$ cat src/rtl/exp_bcd_out_if.sv
// Handshake bundle between the exponent search stage, the BCD converter and the readout logic.
interface exp_bcd_out_if;
  logic        done;
  logic [15:0] g;
  logic        bcd_ack;
  logic        busy;
  logic        bcd_valid;
  logic [19:0] bcd;
  logic [2:0]  ndigits;
  logic        overrun;

  modport master (
    output done, g, bcd_ack,
    input  busy, bcd_valid, bcd, ndigits, overrun
  );

  modport slave (
    input  done, g, bcd_ack,
    output busy, bcd_valid, bcd, ndigits, overrun
  );
endinterface

$ cat src/rtl/exp_bcd_out.sv
// Captures the exponent result on a rising done, converts it to five BCD digits
// with a one-bit-per-cycle double-dabble engine and holds it under valid/ack.
module exp_bcd_out (
  input logic          clk,
  input logic          rst,
  exp_bcd_out_if.slave bus
);

  typedef enum logic [1:0] {IDLE = 2'd0, SHIFT = 2'd1, HOLD = 2'd2} state_t;

  state_t      state_q;
  logic        done_q;
  logic [15:0] sr_q;
  logic [19:0] scr_q;
  logic [4:0]  cnt_q;
  logic [19:0] bcd_q;
  logic [2:0]  nd_q;
  logic        busy_q;
  logic        valid_q;
  logic        ovr_q;

  logic        cap;
  logic [19:0] scr_d;
  logic [15:0] sr_d;

  // Pre-shift correction: any digit of 5 or more gets +3 so the shift carries into the next digit.
  function automatic logic [19:0] add3(input logic [19:0] s);
    logic [19:0] r;
    r = s;
    for (int i = 0; i < 5; i++) begin
      if (s[4*i +: 4] >= 4'd5) r[4*i +: 4] = s[4*i +: 4] + 4'd3;
    end
    return r;
  endfunction

  function automatic logic [2:0] sig_digits(input logic [19:0] d);
    logic [2:0] n;
    n = 3'd1;
    for (int i = 1; i < 5; i++) begin
      if (d[4*i +: 4] != 4'd0) n = 3'(i + 1);
    end
    return n;
  endfunction

  assign cap = bus.done & ~done_q;

  always_comb begin
    {scr_d, sr_d} = {add3(scr_q), sr_q} << 1;
  end

  always_ff @(posedge clk or posedge rst) begin
    if (rst) begin
      state_q <= IDLE;
      done_q  <= 1'b0;
      sr_q    <= '0;
      scr_q   <= '0;
      cnt_q   <= '0;
      bcd_q   <= '0;
      nd_q    <= 3'd1;
      busy_q  <= 1'b0;
      valid_q <= 1'b0;
      ovr_q   <= 1'b0;
    end else begin
      done_q <= bus.done;
      // A new result arriving while one is in flight or held is dropped.
      if (cap && (state_q != IDLE)) ovr_q <= 1'b1;
      case (state_q)
        IDLE: begin
          if (cap) begin
            sr_q    <= bus.g;
            scr_q   <= '0;
            cnt_q   <= '0;
            busy_q  <= 1'b1;
            state_q <= SHIFT;
          end
        end
        SHIFT: begin
          sr_q  <= sr_d;
          scr_q <= scr_d;
          cnt_q <= cnt_q + 5'd1;
          if (cnt_q == 5'd15) begin
            bcd_q   <= scr_d;
            nd_q    <= sig_digits(scr_d);
            busy_q  <= 1'b0;
            valid_q <= 1'b1;
            state_q <= HOLD;
          end
        end
        HOLD: begin
          if (bus.bcd_ack) begin
            valid_q <= 1'b0;
            state_q <= IDLE;
          end
        end
        default: begin
          busy_q  <= 1'b0;
          valid_q <= 1'b0;
          state_q <= IDLE;
        end
      endcase
    end
  end

  assign bus.busy      = busy_q;
  assign bus.bcd_valid = valid_q;
  assign bus.bcd       = bcd_q;
  assign bus.ndigits   = nd_q;
  assign bus.overrun   = ovr_q;

endmodule
$ cat src/flat_wrapper.sv
// flat-port wrapper written by rule: the top's interface ports become plain ports
module exp_bcd_out_flat 
  (clk, rst, bus_done, bus_g, bus_bcd_ack, bus_busy, bus_bcd_valid, bus_bcd, bus_ndigits, bus_overrun);
  exp_bcd_out_if bus_i ();
  input logic clk;
  input logic rst;
  input wire logic [$bits(bus_i.done)-1:0] bus_done;
  input wire logic [$bits(bus_i.g)-1:0] bus_g;
  input wire logic [$bits(bus_i.bcd_ack)-1:0] bus_bcd_ack;
  output wire logic [$bits(bus_i.busy)-1:0] bus_busy;
  output wire logic [$bits(bus_i.bcd_valid)-1:0] bus_bcd_valid;
  output wire logic [$bits(bus_i.bcd)-1:0] bus_bcd;
  output wire logic [$bits(bus_i.ndigits)-1:0] bus_ndigits;
  output wire logic [$bits(bus_i.overrun)-1:0] bus_overrun;
  assign bus_i.done = bus_done;
  assign bus_i.g = bus_g;
  assign bus_i.bcd_ack = bus_bcd_ack;
  assign bus_busy = bus_i.busy;
  assign bus_bcd_valid = bus_i.bcd_valid;
  assign bus_bcd = bus_i.bcd;
  assign bus_ndigits = bus_i.ndigits;
  assign bus_overrun = bus_i.overrun;
  exp_bcd_out u_core (.clk(clk), .rst(rst), .bus(bus_i));
endmodule
$ cat config.mk
export PLATFORM = asap7
export DESIGN_NAME = exp_bcd_out_flat
export DESIGN_NICKNAME = d
export VERILOG_FILES = /design/src/rtl/exp_bcd_out_if.sv /design/src/rtl/exp_bcd_out.sv /design/src/flat_wrapper.sv
export SDC_FILE = /design/constraint.sdc
export NUM_CORES = 1
export LEC_CHECK = 0
export ABC_AREA = 1
export CORE_ASPECT_RATIO = 0.8
export CORE_UTILIZATION = 45
export CORNER = WC
export CTS_BUF_LIST = BUFx16f_ASAP7_75t_R
export CTS_CLUSTER_DIAMETER = 30
export CTS_CLUSTER_SIZE = 8
export DETAILED_ROUTE_END_ITERATION = 10
export DONT_BUFFER_PORTS = 1
export HOLD_SLACK_MARGIN = 3.0
export PLACE_DENSITY_LB_ADDON = 0.3
export REMOVE_ABC_BUFFERS = 1
export SLEW_MARGIN = 15
export SYNTH_ARGS = -nofsm -noshare
export SYNTH_HDL_FRONTEND = slang
export SYNTH_SLANG_ARGS = --single-unit
$ cat constraint.sdc
# times in ps, capacitances in fF
create_clock -name clk -period 620 [get_ports clk]
set_input_delay 31 -clock clk [delete_from_list [all_inputs] [get_ports clk]]
set_output_delay 31 -clock clk [all_outputs]
set_load 2 [all_outputs]
==> results of run 1 <==
[worst max-delay path by stage]
stage	end	depth (start not counted)
after floorplan	u_core.sr_q[10]	4
after global placement	u_core.bus.ndigits[1]	6
after detailed placement	u_core.bus.ndigits[1]	6
after CTS	u_core.bus.ndigits[1]	6
after global routing	u_core.bus.ndigits[1]	6
final	u_core.bus.ndigits[1]	6
[layout make-up]
class | instances | area, µm²
well taps | 72 | 2.100
clock buffers | 9 | 2.887
inverters | 88 | 3.951
clock inverters | 7 | 0.3499
tie cells | 70 | 3.062
repair buffers | 26 | 1.910
flip-flops and latches | 70 | 26.54
multi-input cells | 215 | 22.09
fillers | 620 | 57.84
[per-stage QoR]
step / utilization [%] / cell area [µm²] / std cells / worst slack, ps
after CTS: 52.09 / 62.88 / 557 / 179.2
after global placement: 48.08 / 58.04 / 519 / 197.1
after floorplan: - / 55.61 / 443 / 40.68
final: 52.09 / 62.88 / 557 / 175.3
after detailed placement: 48.08 / 58.04 / 519 / 184.7
after global routing: 52.09 / 62.88 / 557 / 155.7
[metal layers]
metal	vias up	part of all wire, %	GRT usage [%]
M5	0	2.0	1.713
M3	187	47	14.14
M2	2020	40	16.00
M4	23	11	3.444
M7	-	0	0
M1	1359	-	-
M6	0	0	0
[report_power, final]
| group | internal, mW | total, mW | leakage (nW) | switching [mW] |
|---|---|---|---|---|
| combinational | 0.130 | 0.287 | 357 | 0.157 |
| sequential | 0.158 | 0.191 | 152 | 0.0327 |
| clock | 0.0794 | 0.123 | 67.2 | 0.0433 |
| total | 0.368 | 0.601 | 576 | 0.233 |
[worst register-to-register path, stage delays in order (launching register included)]
cell                     delay (ps)
DFFASRHQNx1_ASAP7_75t_R         113
NOR2x1_ASAP7_75t_R               84
AND2x4_ASAP7_75t_R              102
NAND2x2_ASAP7_75t_R              44
NOR2x2_ASAP7_75t_R               29
NAND2x1_ASAP7_75t_R              18
OAI21x1_ASAP7_75t_R              19
[registers in the layout, summed over array words and instances, names as in the netlist]
register              count
u_core.bus.busy           1
u_core.done_q             1
u_core.bus.bcd_valid      1
u_core.bus.overrun        1
u_core.bus.bcd           20
u_core.scr_q             20
u_core.sr_q              16
u_core.state_q            2
u_core.bus.ndigits        3
u_core.cnt_q              5
[logic make-up after synthesis]
kind of cell / Yosys count
compound gates: 114
xor+xnor: 11
buf+inv: 124
flops: 70
other cells: 1
simple gates: 90
[cell usage in the layout, fill, tap and decap left out, types with 12 or more instances in the layout]
cell and instances:
NAND2x1_ASAP7_75t_R 13, AOI21x1_ASAP7_75t_R 12, AO32x1_ASAP7_75t_R 16, AND2x2_ASAP7_75t_R 20
DFFASRHQNx1_ASAP7_75t_R 70, AO21x1_ASAP7_75t_R 52, NOR2x1_ASAP7_75t_R 28, INVx1_ASAP7_75t_R 88
BUFx2_ASAP7_75t_R 25, TIEHIx1_ASAP7_75t_R 70, AND3x1_ASAP7_75t_R 18
[what timing repair did]
item | in CTS | in global routing
hold endpoints to repair | 63 | 0
hold buffers | 22 | 0
resized for setup | 0 | 0
==> results.txt, run 1 <==
* Amount of wire on M4 after detailed routing: 107 µm
* Lkg Pwr: 575.9 nW
* Clk buf depth: 2
- Of the total synthesized cell area, the portion taken by XOR and XNOR cells is 3.158%.
- CP peak stage delay: 113 ps
- STA classifies the critical path startpoint as a flip-flop.
* YS warnings: 1
- Row cnt: 36
* Total standard cell area after synthesis: 55.86 µm²
- Synthesized-area fraction occupied by adder cells: 0%
* DRC errors left: 0
- M3 WL: 459 µm
* Post-layout total power: 0.6011 mW
- For the final routed database, the setup TNS stands at 0 ps.
- The biggest area contributor in the post-synthesis netlist is DFFASRHQNx1_ASAP7_75t_R.
- Counting every sink on the clock net gives 70.
- Register clock-pin slew on the reported worst setup and hold paths: 14 ps
* Cells after synthesis: 410
- Post CTS Setup Buffer Count: 0
- TritonCTS buffer count: 9
* Hold Slack: 9.006 ps
- Slack of the worst reg-to-reg path: 175 ps
* Largest cells by area after synthesis: DFFASRHQNx1_ASAP7_75t_R, AO21x1_ASAP7_75t_R, INVx1_ASAP7_75t_R
- Dividing the detail-routed wire length by the instance count gives 1.743 µm.
- For this block, wires on M2 add up to 385 µm.
* Number of max-slew violations in the final report: 0
- Pin placement for this block handled 46 I/O pins.
- The final layout contains 500 nets.
- Top Family by Delay on Critical Path: simple AND/OR/NAND/NOR gates
- Leading register cell type out of synthesis: DFFASRHQNx1_ASAP7_75t_R
- Worst R2R End: u_core.bus.ndigits[1]
- In this run the worst path has a maximum fanout of 37.
- In the routed layout, each cell is associated on average with a via count of 6.443.
- Via count of the first global-routing pass: 3372
* Highest achievable clock rate: 2249 MHz
* Required time reported for the critical path endpoint: 649 ps
- Setup repair after global routing left no endpoint under its margin.
- Max-cap violations in this run came to 0.
- By count the netlist is led by INVx1_ASAP7_75t_R, DFFASRHQNx1_ASAP7_75t_R, AO21x1_ASAP7_75t_R, NOR2x1_ASAP7_75t_R, BUFx2_ASAP7_75t_R.
* Arrival time of data at the critical path endpoint: 474 ps
- The critical path goes through NOR2x1 > AND2x4 > NAND2x2 > NOR2x2 > NAND2x1 > OAI21x1.
- IR analysis of the VDD net gives a maximum drop of 2.855 mV.
- The worst hold path begins at bus_bcd_ack.
- After layout, the worst path uses 71.72% of the clock period.
- Final hold violation count: 0
* Critical path start-end classification: reg -> reg
* Post-synthesis register bit count: 70
- The routed design has 971 µm of wire.
- Placed wire-length estimate after detailed placement: 658.3 µm
- Simple-gate share of the synthesized area: 15.14%
- Proportion of netlist area held by the largest area contributor: 47.51%
* Depth of the worst hold-timing path: 3
* CTS root buffer: BUFx16f_ASAP7_75t_R
- Post-synth cell types: 33
- After floorplanning, the core was sized to cover 120.7 µm².
- Hold worst-path end: u_core.state_q[1]
* Worst rel slew slack: 27.28%
* Wire length of the first global-routing pass: 1590 µm
* Most common cell in the synthesized netlist: INVx1_ASAP7_75t_R
- The initial utilization of the core area, before any placement, comes to 46.27%.
- In the final layout, the share of cells above drive strength 1 is 19.18%.
- Die W: 14.46 µm
* Die outline height: 11.97 µm
- Between clock sinks in the finished design, the worst skew comes to 5.088 ps.
- By area, the combinational part of the netlist is dominated by compound AO/OA/AOI/OAI gates.
- Launch instance of the worst register-to-register path: u_core.state_q[0]
- Area growth from synthesis to layout: 12.58%
- DRT iter0 DRCs: 99
- For this block, the via count after detailed routing is 3589.
- Power per standard cell area: 9558 mW/mm²
* Maximum number of pins on one net before global-route repair: 48
- Clock H-tree levels: 3
- Critical Path Sink Type: flip-flop
- In this run the worst setup path begins at u_core.state_q[0].
- Global routing finished with a remaining overflow of 0.
* Latest clock arrival within the worst-skew pair: 65 ps
* Combined buffer and inverter count along the critical path: 0
* # port buffers: 0
* Compound-Gate Fraction of Synth Area: 21.25%
- For this run, the total global-route usage over all layers was measured as 7.176%.
* Number of inserted diodes: 0
- Clock tree from TritonCTS: done
* First-pass iteration count of the detailed router: 3
- Once detail routing completed, the nets flagged for antenna violations numbered 0.
* Period minus WS final: 444.7 ps
- Setup violations remaining at the end of the flow were counted as 0.
- Reg2reg path depth: 6
- Average size of a mapped cell: 0.1362 µm²
- Of the synthesized area, sequential elements account for 47.51%.
* Result of the run: completed
- Crit-path slowest cell: DFFASRHQNx1_ASAP7_75t_R
- Proportion of synthesized flip-flops having asynchronous set or reset: 100.0%
- Die Outline Area: 173.0 µm²
* GPL Wtd Cong: 0.5380
- Class of the most critical hold timing path: in -> reg
* Slew at the pin closest to its max-slew limit: 232.7 ps
No activity file was read; power rests on OpenSTA's default activity.
==> run 2: changes to the inputs <==
- ABC_AREA: 1 -> 0
- clock period: 620 -> 380 ps (I/O delays scaled with it)
==> run 2 against run 1 <==
Compared with the run above:
- the run now ends with negative setup slack unresolved
- via count increased by 6.1%
- fmax grew 15%
- final cell count grew 1.6%
- design area is 6.0% higher
- critical path depth is 1 lower
- routed wire length increased by 4.8%
- die area shrank 4.1%
- sequential power increased by 64%
- critical path type unchanged
- global-route usage is 0.71 points higher
- clock power increased by 62%
==> results.txt, run 2 <==
- The number of buffers added on ports was 0 (unchanged).
- Worst clock skew: 5.023 ps (-0.06515 ps)
- The M3 track demand over resource was 14.99% (+0.85 points).
- Worst R2R End: u_core.bus.ndigits[1]
- Latest clock arrival within the worst-skew pair: 66 ps (about the same)
* Most common library cells after synthesis: DFFASRHQNx1_ASAP7_75t_R, NAND2x1_ASAP7_75t_R, INVx1_ASAP7_75t_R, OA21x2_ASAP7_75t_R
- The weighted congestion at the end of routability-driven global placement was 0.5385 (about the same).
- The number of top-level pins was 46 (unchanged).
* Leading register cell type out of synthesis: DFFASRHQNx1_ASAP7_75t_R
- The arithmetic-cell share of the synthesized area counting full adders, half adders and majority gates is 0% (unchanged).
- The average wire per cell in the routed design is 1.799 µm (+3.2%).
- The netlist area before placement came to 53.14 µm² (-4.9%).
* Dominant combinational cell family by area after synthesis: compound AO/OA/AOI/OAI gates
- The number of distinct library cells after synthesis was 32 (-3.0%).
* Final setup violating endpoints: 1 (+1)
* First-pass iteration count of the detailed router: 3 (unchanged)
- Overall fraction of global-route tracks in use: 7.884% (+0.71 points)
- Combinational cell fraction of total power: 49.0% (+1.2 points)
- Setup repair after global routing could not meet its margin everywhere.
- Number of inserted diodes: 0 (unchanged)
- Min setup slack post-route: -6.029 ps (-181.3 ps)
- Critical Path Sink Type: flip-flop
- The final routed DRC violation total is 0 (unchanged).
- Clock tree from TritonCTS: done
- The maximum cell stage delay along the critical path is 92 ps (-22 ps).
- The post-synthesis async set-or-reset flop share was 100.0% (unchanged).
* Area growth from synthesis to layout: 25.43%
- Core outline area: 114.3 µm² (-5.3%)
* Post-synthesis register bit count: 70 (unchanged)
- Clock H-tree levels: 3 (unchanged)
- YS warnings: 1 (unchanged)
- Number of max-slew violations in the final report: 0 (unchanged)
- Net switching power: 0.3708 mW (+59%)
- Final hold violation count: 0 (unchanged)
* Internal power consumption: 0.6313 mW (+72%)
* Maximum number of pins on one net before global-route repair: 34 (-29%)
- In the post-synthesis netlist, the cell with the most instances is DFFASRHQNx1_ASAP7_75t_R.
* Highest achievable clock rate: 2590 MHz (+15%)
- Portion of total power attributed to the clock network: 19.9% (-0.5 points)
* M4 Resource Use GR: 3.285% (-0.16 points)
- Die Outline Area: 165.8 µm² (-4.1%)
* Sequential area share after synthesis: 49.93% (+2.4 points)
- Wire length of the first global-routing pass: 1669 µm (+5.0%)
- The peak ir drop on the vdd network was 4.023 mV (+41%).
- For this design, the slowest cell found on the critical path is DFFASRHQNx1_ASAP7_75t_R.
* Layout Nets: 513 (+2.6%)
- Result of the run: finished with violations
- Most used cells in the layout excluding fill and tap cells: DFFASRHQNx1_ASAP7_75t_R, TIEHIx1_ASAP7_75t_R, BUFx2_ASAP7_75t_R
* Via count of the first global-routing pass: 3493 (+3.6%)
* Placed instance area: 60.65 µm² (+4.5%)
- Placed wire-length estimate after detailed placement: 694.6 µm (+5.5%)
* Sequential share of power: 31.2% (-0.6 points)
- The kind of cell with the highest combined delay along the critical path is simple AND/OR/NAND/NOR gates.
- Die outline height: 11.72 µm (-2.0%)
- The share of the synthesized area in the top cell type came to 49.93% (+2.4 points).
- Compound-Gate Fraction of Synth Area: 25.87% (+4.6 points)
- Slew at the pin closest to its max-slew limit: 166.2 ps (-66.52 ps)
- The clock-pin slew on the worst setup and hold paths is 15 ps (about the same).
- Period minus WS final: 386.0 ps (-58.66 ps)
- Global-route layer with the greatest usage: M2
- Max-cap violations: 0 (unchanged)
- The synthesized instance count is 355 (-13%).
- The min-delay analysis places its worst path in the category in -> reg.
- M2 track demand over resource in global routing: 18.62% (+2.6 points)
* Period Utilization, post-route: 101.6% (+30 points)
- Cell area after layout: 66.66 µm² (+6.0%)
- Worst Hold Launch: bus_done
- Biggest area consumer among synthesized cells: DFFASRHQNx1_ASAP7_75t_R
* Antenna-violating nets left: 0 (unchanged)
* Die W: 14.15 µm (-2.1%)
- Slack of the worst reg-to-reg path: -6 ps (-181 ps)
- Clk buf depth: 2 (unchanged)
- Total wirelength of the detailed-routed design: 1018 µm (+4.8%)
* Combined buffer and inverter count along the critical path: 0 (unchanged)
- Traced cell by cell, the critical path runs through OR2x2 > OR5x1 > OR4x1 > NOR2x1 > AO31x2.
- Critical path start-end classification: reg -> reg
* Vias per cell: 6.728 (+4.4%)
* Required time reported for the critical path endpoint: 412 ps (-237 ps)
- The initial cell density of the core was 46.49% (+0.22 points).
* Lkg Pwr: 637.9 nW (+11%)
- The path with the worst hold slack has its endpoint at u_core.cnt_q[4].
- Pre-CTS setup slack: -18.55 ps (-203.3 ps)
* Power per standard cell area: 15040 mW/mm² (+57%)
* Row cnt: 35 (-2.8%)
* Arrival time of data at the critical path endpoint: 418 ps (-56 ps)
- Reg2reg path depth: 5 (-1)
- The final standard cell count with taps included and fillers excluded came to 566 (+1.6%).
- The synthesized-area fraction occupied by and/or/nand/nor cells is 15.56% (+0.42 points).
* Area share of xor/xnor cells in the synthesized design: 1.235% (-1.9 points)
- TritonCTS buffer count: 9 (unchanged)
- The total power was 1.003 mW (+67%).
* Routed vias: 3808 (+6.1%)
- The number of cells in the design after placement was 522 (+0.58%).
- Depth of the worst hold-timing path: 4 (+1)
- Average size of a mapped cell: 0.1497 µm² (+9.9%)
- The startpoint identified for the worst register-to-register timing path is u_core.cnt_q[0].
* Share of cells above drive strength 1: 33.67% (+14 points)
* CTS root buffer: BUFx16f_ASAP7_75t_R
- Largest cells by area after synthesis: DFFASRHQNx1_ASAP7_75t_R, NAND2x1_ASAP7_75t_R, OA21x2_ASAP7_75t_R
- The fraction of power spent switching nets came to 36.98% (-1.8 points).
- The detailed router's first-iteration violation count is 88 (-11%).
- The worst slew margin relative to its limit came to 48.07% (+21 points).
- Global route overflow: 0 (unchanged)
- The worst setup path is launched from a flip-flop.
- The worst-path maximum fanout is 3 (-92%).
* Failing checks: negative setup slack
- The number of clock sinks came to 70 (unchanged).
-- run 2: changes by cell type after synthesis, moves of 12 or more --
cell / before / now
AO21x1_ASAP7_75t_R: 52 / 20
NAND2x1_ASAP7_75t_R: 13 / 48
INVx1_ASAP7_75t_R: 85 / 47
NOR2x1_ASAP7_75t_R: 28 / 10
OAI22x1_ASAP7_75t_R: 5 / 18
OA211x2_ASAP7_75t_R: 0 / 20
OA21x2_ASAP7_75t_R: 3 / 30
AND2x2_ASAP7_75t_R: 20 / 8
AO32x1_ASAP7_75t_R: 16 / 4
-- run 2: cell type report --
cell class | instances | area [µm²]
clock buffers | 9 | 2.887
multi-input cells | 214 | 23.01
repair buffers | 81 | 6.765
tie cells | 70 | 3.062
well taps | 70 | 2.041
flip-flops and latches | 70 | 26.54
fillers | 597 | 47.65
clock inverters | 5 | 0.2770
inverters | 47 | 2.085
-- run 2: how the worst max path moves through the flow --
stage | startpoint | end | slack [ps] | cells past startpoint
2_1_floorplan | u_core.state_q[0] | u_core.sr_q[10] | -220 | 5
3_3_place_gp | u_core.cnt_q[0] | u_core.bus.ndigits[1] | -12 | 5
3_5_place_dp | u_core.cnt_q[0] | u_core.bus.ndigits[1] | -19 | 5
4_1_cts | u_core.cnt_q[1] | u_core.bus.ndigits[1] | -4 | 5
5_1_grt | u_core.cnt_q[1] | u_core.bus.ndigits[1] | -17 | 5
6_report | u_core.cnt_q[0] | u_core.bus.ndigits[1] | -6 | 5
-- run 2: stage by stage --
step	TNS (ps)	utilization [%]	hold slack, ps
after global routing	-153.7	58.32	7.457
after floorplan	-7541	-	0.1433
after global placement	-23.12	53.06	0.3475
final	-6.029	58.32	7.086
after CTS	-6.391	57.73	5.536
after detailed placement	-43.13	53.06	0.2752
-- run 2: routing by layer --
layer / wire length, µm / share of wire (%)
M4: 111 / 11
M5: 24 / 2.4
M2: 407 / 40
M6: 0 / 0
M3: 474 / 47
M7: 0 / 0
-- run 2: cells by family after synthesis --
| family | count (synthesis) |
|---|---|
| DFF | 70 |
| xor gates and xnor gates | 4 |
| and+or+nand+nor | 90 |
| AOI/OAI and AO/OA | 119 |
| buffers and inverters | 71 |
| other | 1 |
-- run 2: timing repair --
action / in CTS / in global routing
setup buffers: 4 / 1
resized for setup: 3 / 6
hold endpoints to repair: 42 / 0
cloned: 0 / 2
hold buffers: 23 / 0
pin swaps: 1 / 1
setup endpoints to repair: 11 / 37
-- run 2: power groups by stage --
stage / sequential [mW] / clock (mW) / combinational, mW
global placement: 0.315 / 0 / 0.463
global route: 0.317 / 0.208 / 0.516
detailed placement: 0.315 / 0 / 0.469
finish: 0.313 / 0.199 / 0.491
CTS: 0.313 / 0.202 / 0.482
floorplan: 0.335 / 0 / 0.358
-- run 2: worst reg2reg max path, delay by kind of cell (launching register included) --
family	cells	stage delay (ps)
AO/OA/AOI/OAI	1	36
AND/OR/NAND/NOR	4	226
flip-flops	1	92
==> run 3: changes to the inputs <==
==> constraint.sdc (replaced) <==
# times in ps, capacitances in fF
create_clock -name clk -period 380 [get_ports clk]
set_input_delay 57 -clock clk [delete_from_list [all_inputs] [get_ports clk]]
set_output_delay 57 -clock clk [all_outputs]
set_load 2 [all_outputs]
==> run 3 against run 2 <==
Compared with the run above:
- the flow still finishes with violations (negative setup slack)
- routed wire length is 4.2% lower
- die area stayed put
- final cell count is 3.7% lower
- critical path depth stayed put
- critical path type unchanged
- flip-flop and latch count stayed put
- largest power group unchanged
- design area is 2.6% lower
- worst setup slack worse by 2.2 ps
==> results.txt, run 3 (synthesis gave the netlist of run 2 again) <==
* Result of the run: finished with violations
- The final reports fail on negative setup slack.
* Most used cells in the layout excluding fill and tap cells: DFFASRHQNx1_ASAP7_75t_R, TIEHIx1_ASAP7_75t_R, NAND2x1_ASAP7_75t_R
* Slack of the worst reg-to-reg path: -8 ps (-2 ps)
* Required time reported for the critical path endpoint: 411 ps (about the same)
- Maximum number of pins on one net before global-route repair: 39 (+15%)
- The maximum cell stage delay along the critical path was 92 ps (about the same).
- Arrival time of data at the critical path endpoint: 419 ps (+2 ps)
- Highest achievable clock rate: 2576 MHz (-0.57%)
- First-pass iteration count of the detailed router: 4 (+1)
* Min setup slack post-route: -8.259 ps (-2.230 ps)
- CTS placed an instance of BUFx16f_ASAP7_75t_R at the clock tree root.
- DRC errors left: 0 (unchanged)
* Global route overflow: 0 (unchanged)
* Worst Path Max Fanout: 3 (unchanged)
- Starting Density: 46.49% (unchanged)
- STA classifies the critical path endpoint as a flip-flop.
- The weighted congestion at the end of routability-driven global placement was 0.5451 (+1.2%).
- The fraction of final layout cells sized beyond drive strength 1 is 30.74% (-2.9 points).
- The number of clock sinks was 70 (unchanged).
- Clock tree from TritonCTS: done
* Layout Nets: 490 (-4.5%)
* Class of the most critical hold timing path: in -> async
- The average wire per cell in the routed design is 1.789 µm (-0.53%).
- From synthesis to final layout, the design area changed by 22.22%.
- Routed vias: 3622 (-4.9%)
* Core outline area: 114.3 µm² (unchanged)
- Proportion of total power due to net switching: 37.27% (+0.29 points)
- The max-capacitance violation count came to 0 (unchanged).
* Slew at the pin closest to its max-slew limit: 174.9 ps (+8.684 ps)
- Peak supply drop: 4.748 mV (+18%)
- The total leakage power was 611.6 nW (-4.1%).
- Register clock-pin slew on the reported worst setup and hold paths: 16 ps (about the same)
- # port buffers: 0 (unchanged)
- DRT iter0 DRCs: 124 (+41%)
- Crit path from: u_core.cnt_q[0]
* Power per standard cell area: 15430 mW/mm² (+2.6%)
- Crit-path slowest cell: DFFASRHQNx1_ASAP7_75t_R
- Pre-CTS setup slack: -18.55 ps (+0.002700 ps)
- On the critical path the largest part of the delay comes from simple AND/OR/NAND/NOR gates.
* Period Utilization, post-route: 102.2% (+0.59 points)
- Latest clock arrival within the worst-skew pair: 66 ps (about the same)
- The number of buffers inserted during clock tree synthesis is 9 (unchanged).
- Number of inserted diodes: 0 (unchanged)
- The fraction of power consumed by combinational cells was 47.9% (-1.1 points).
- The clock tree skew after final layout is 5.093 ps (+0.06963 ps).
- STA classifies the critical path startpoint as a flip-flop.
- Placed wire-length estimate after detailed placement: 703.8 µm (+1.3%)
- Internal power consumption: 0.6281 mW (-0.50%)
- The height of the die was 11.72 µm (unchanged).
* Clk buf depth: 2 (unchanged)
- Reg2reg path depth: 5 (unchanged)
* Wire length of the first global-routing pass: 1596 µm (-4.4%)
- # IOs: 46 (unchanged)
- Final hold violation count: 0 (unchanged)
- Share of the core filled with cells: 56.82% (-1.5 points)
- The power share of the clock group was 20.8% (+0.9 points).
- The time the final worst path needs with I/O delays and setup is 388.3 ps (+2.230 ps).
* Series of cell instances along the critical path: OR2x2 > OR5x1 > OR4x1 > NOR2x1 > AO31x2
- Die Outline Area: 165.8 µm² (unchanged)
- Worst R2R End: u_core.bus.ndigits[1]
- The depth of the CTS H-tree came to 3 (unchanged).
- Overall fraction of global-route tracks in use: 7.561% (-0.32 points)
- The sequential fraction of design power came to 31.2% (about the same).
- The per-cell via count in the routed design is 6.646 (-1.2%).
- Critical path start-end classification: reg -> reg
- Final setup violating endpoints: 19 (+18)
- The standard-cell row count is 35 (unchanged).
* RSZ-0062 raised after global routing: true
- The worst slack on hold paths is 6.085 ps (-1.001 ps).
- Number of max-slew violations in the final report: 0 (unchanged)
* Launch instance of the worst register-to-register path: u_core.cnt_q[0]
* Worst rel slew slack: 45.36% (-2.7 points)
- The overall die width is 14.15 µm (unchanged).
* Antenna-violating nets left: 0 (unchanged)
* Combined buffer and inverter count along the critical path: 0 (unchanged)
* Via count of the first global-routing pass: 3373 (-3.4%)
* Total wirelength of the detailed-routed design: 975 µm (-4.2%)
* Net switching power: 0.3735 mW (+0.72%)
-- run 3: cell types whose count changed in the layout (fill, tap and decap cells not counted), sizes merged --
cell,change
BUF,-22
OA21,-1
INV,+2
-- run 3: power groups by stage --
| stage | logic [mW] | clock network (mW) | registers [mW] |
|---|---|---|---|
| finish | 0.480 | 0.209 | 0.313 |
| CTS | 0.470 | 0.211 | 0.313 |
| floorplan | 0.358 | 0 | 0.335 |
| global route | 0.506 | 0.218 | 0.317 |
| global placement | 0.460 | 0 | 0.315 |
| detailed placement | 0.466 | 0 | 0.315 |
-- run 3: how the worst max path moves through the flow --
stage	endpoint	slack [ps]	cells past startpoint
after global routing	u_core.bus.ndigits[1]	-17	5
after global placement	u_core.bus.ndigits[1]	-13	5
after CTS	u_core.bus.ndigits[1]	-6	5
after floorplan	u_core.sr_q[10]	-220	5
final	u_core.bus.ndigits[1]	-8	5
after detailed placement	u_core.bus.ndigits[1]	-19	5
-- run 3: what timing repair did --
| item | CTS | global route |
|---|---|---|
| resized for setup | 3 | 7 |
| endpoints found under the hold margin | 2 | 0 |
| pin swaps | 2 | 0 |
| endpoints found under the setup margin | 3 | 46 |
| hold buffers | 3 | 0 |
| setup buffers | 2 | 2 |
| cloned | 0 | 2 |
-- run 3: routing by layer --
layer  routed length [µm]  vias up  part of all wire [%]  global-route usage (%)
M6                      0        0                     0                       0
M3                    446      197                    46                   13.86
M7                      0        -                     0                       0
M1                      -     1351                     -                       -
M2                    379     2038                    39                   17.92
M4                    120       36                    12                   3.699
M5                     28        0                   2.9                   1.980
-- run 3: per-stage QoR --
stage / instances / total power [mW] / instance area, µm² / setup TNS, ps
global route: 545 / 1.041 / 64.95 / -267.4
detailed placement: 520 / 0.7805 / 60.49 / -38.88
floorplan: 400 / 0.6934 / 54.33 / -7579
finish: 545 / 1.002 / 64.95 / -100.1
global placement: 520 / 0.7746 / 60.49 / -23.72
CTS: 541 / 0.9939 / 64.33 / -7.732
-- run 3: area by class of cell --
type                       count  area, µm²
clock inverter                 7     0.4957
multi-input combinational    213      22.73
tap                           70      2.041
fill                         570      49.35
timing repair buffer          59      5.118
sequential                    70      26.54
inverter                      47      2.085
clock buffer                   9      2.887
tie                           70      3.062
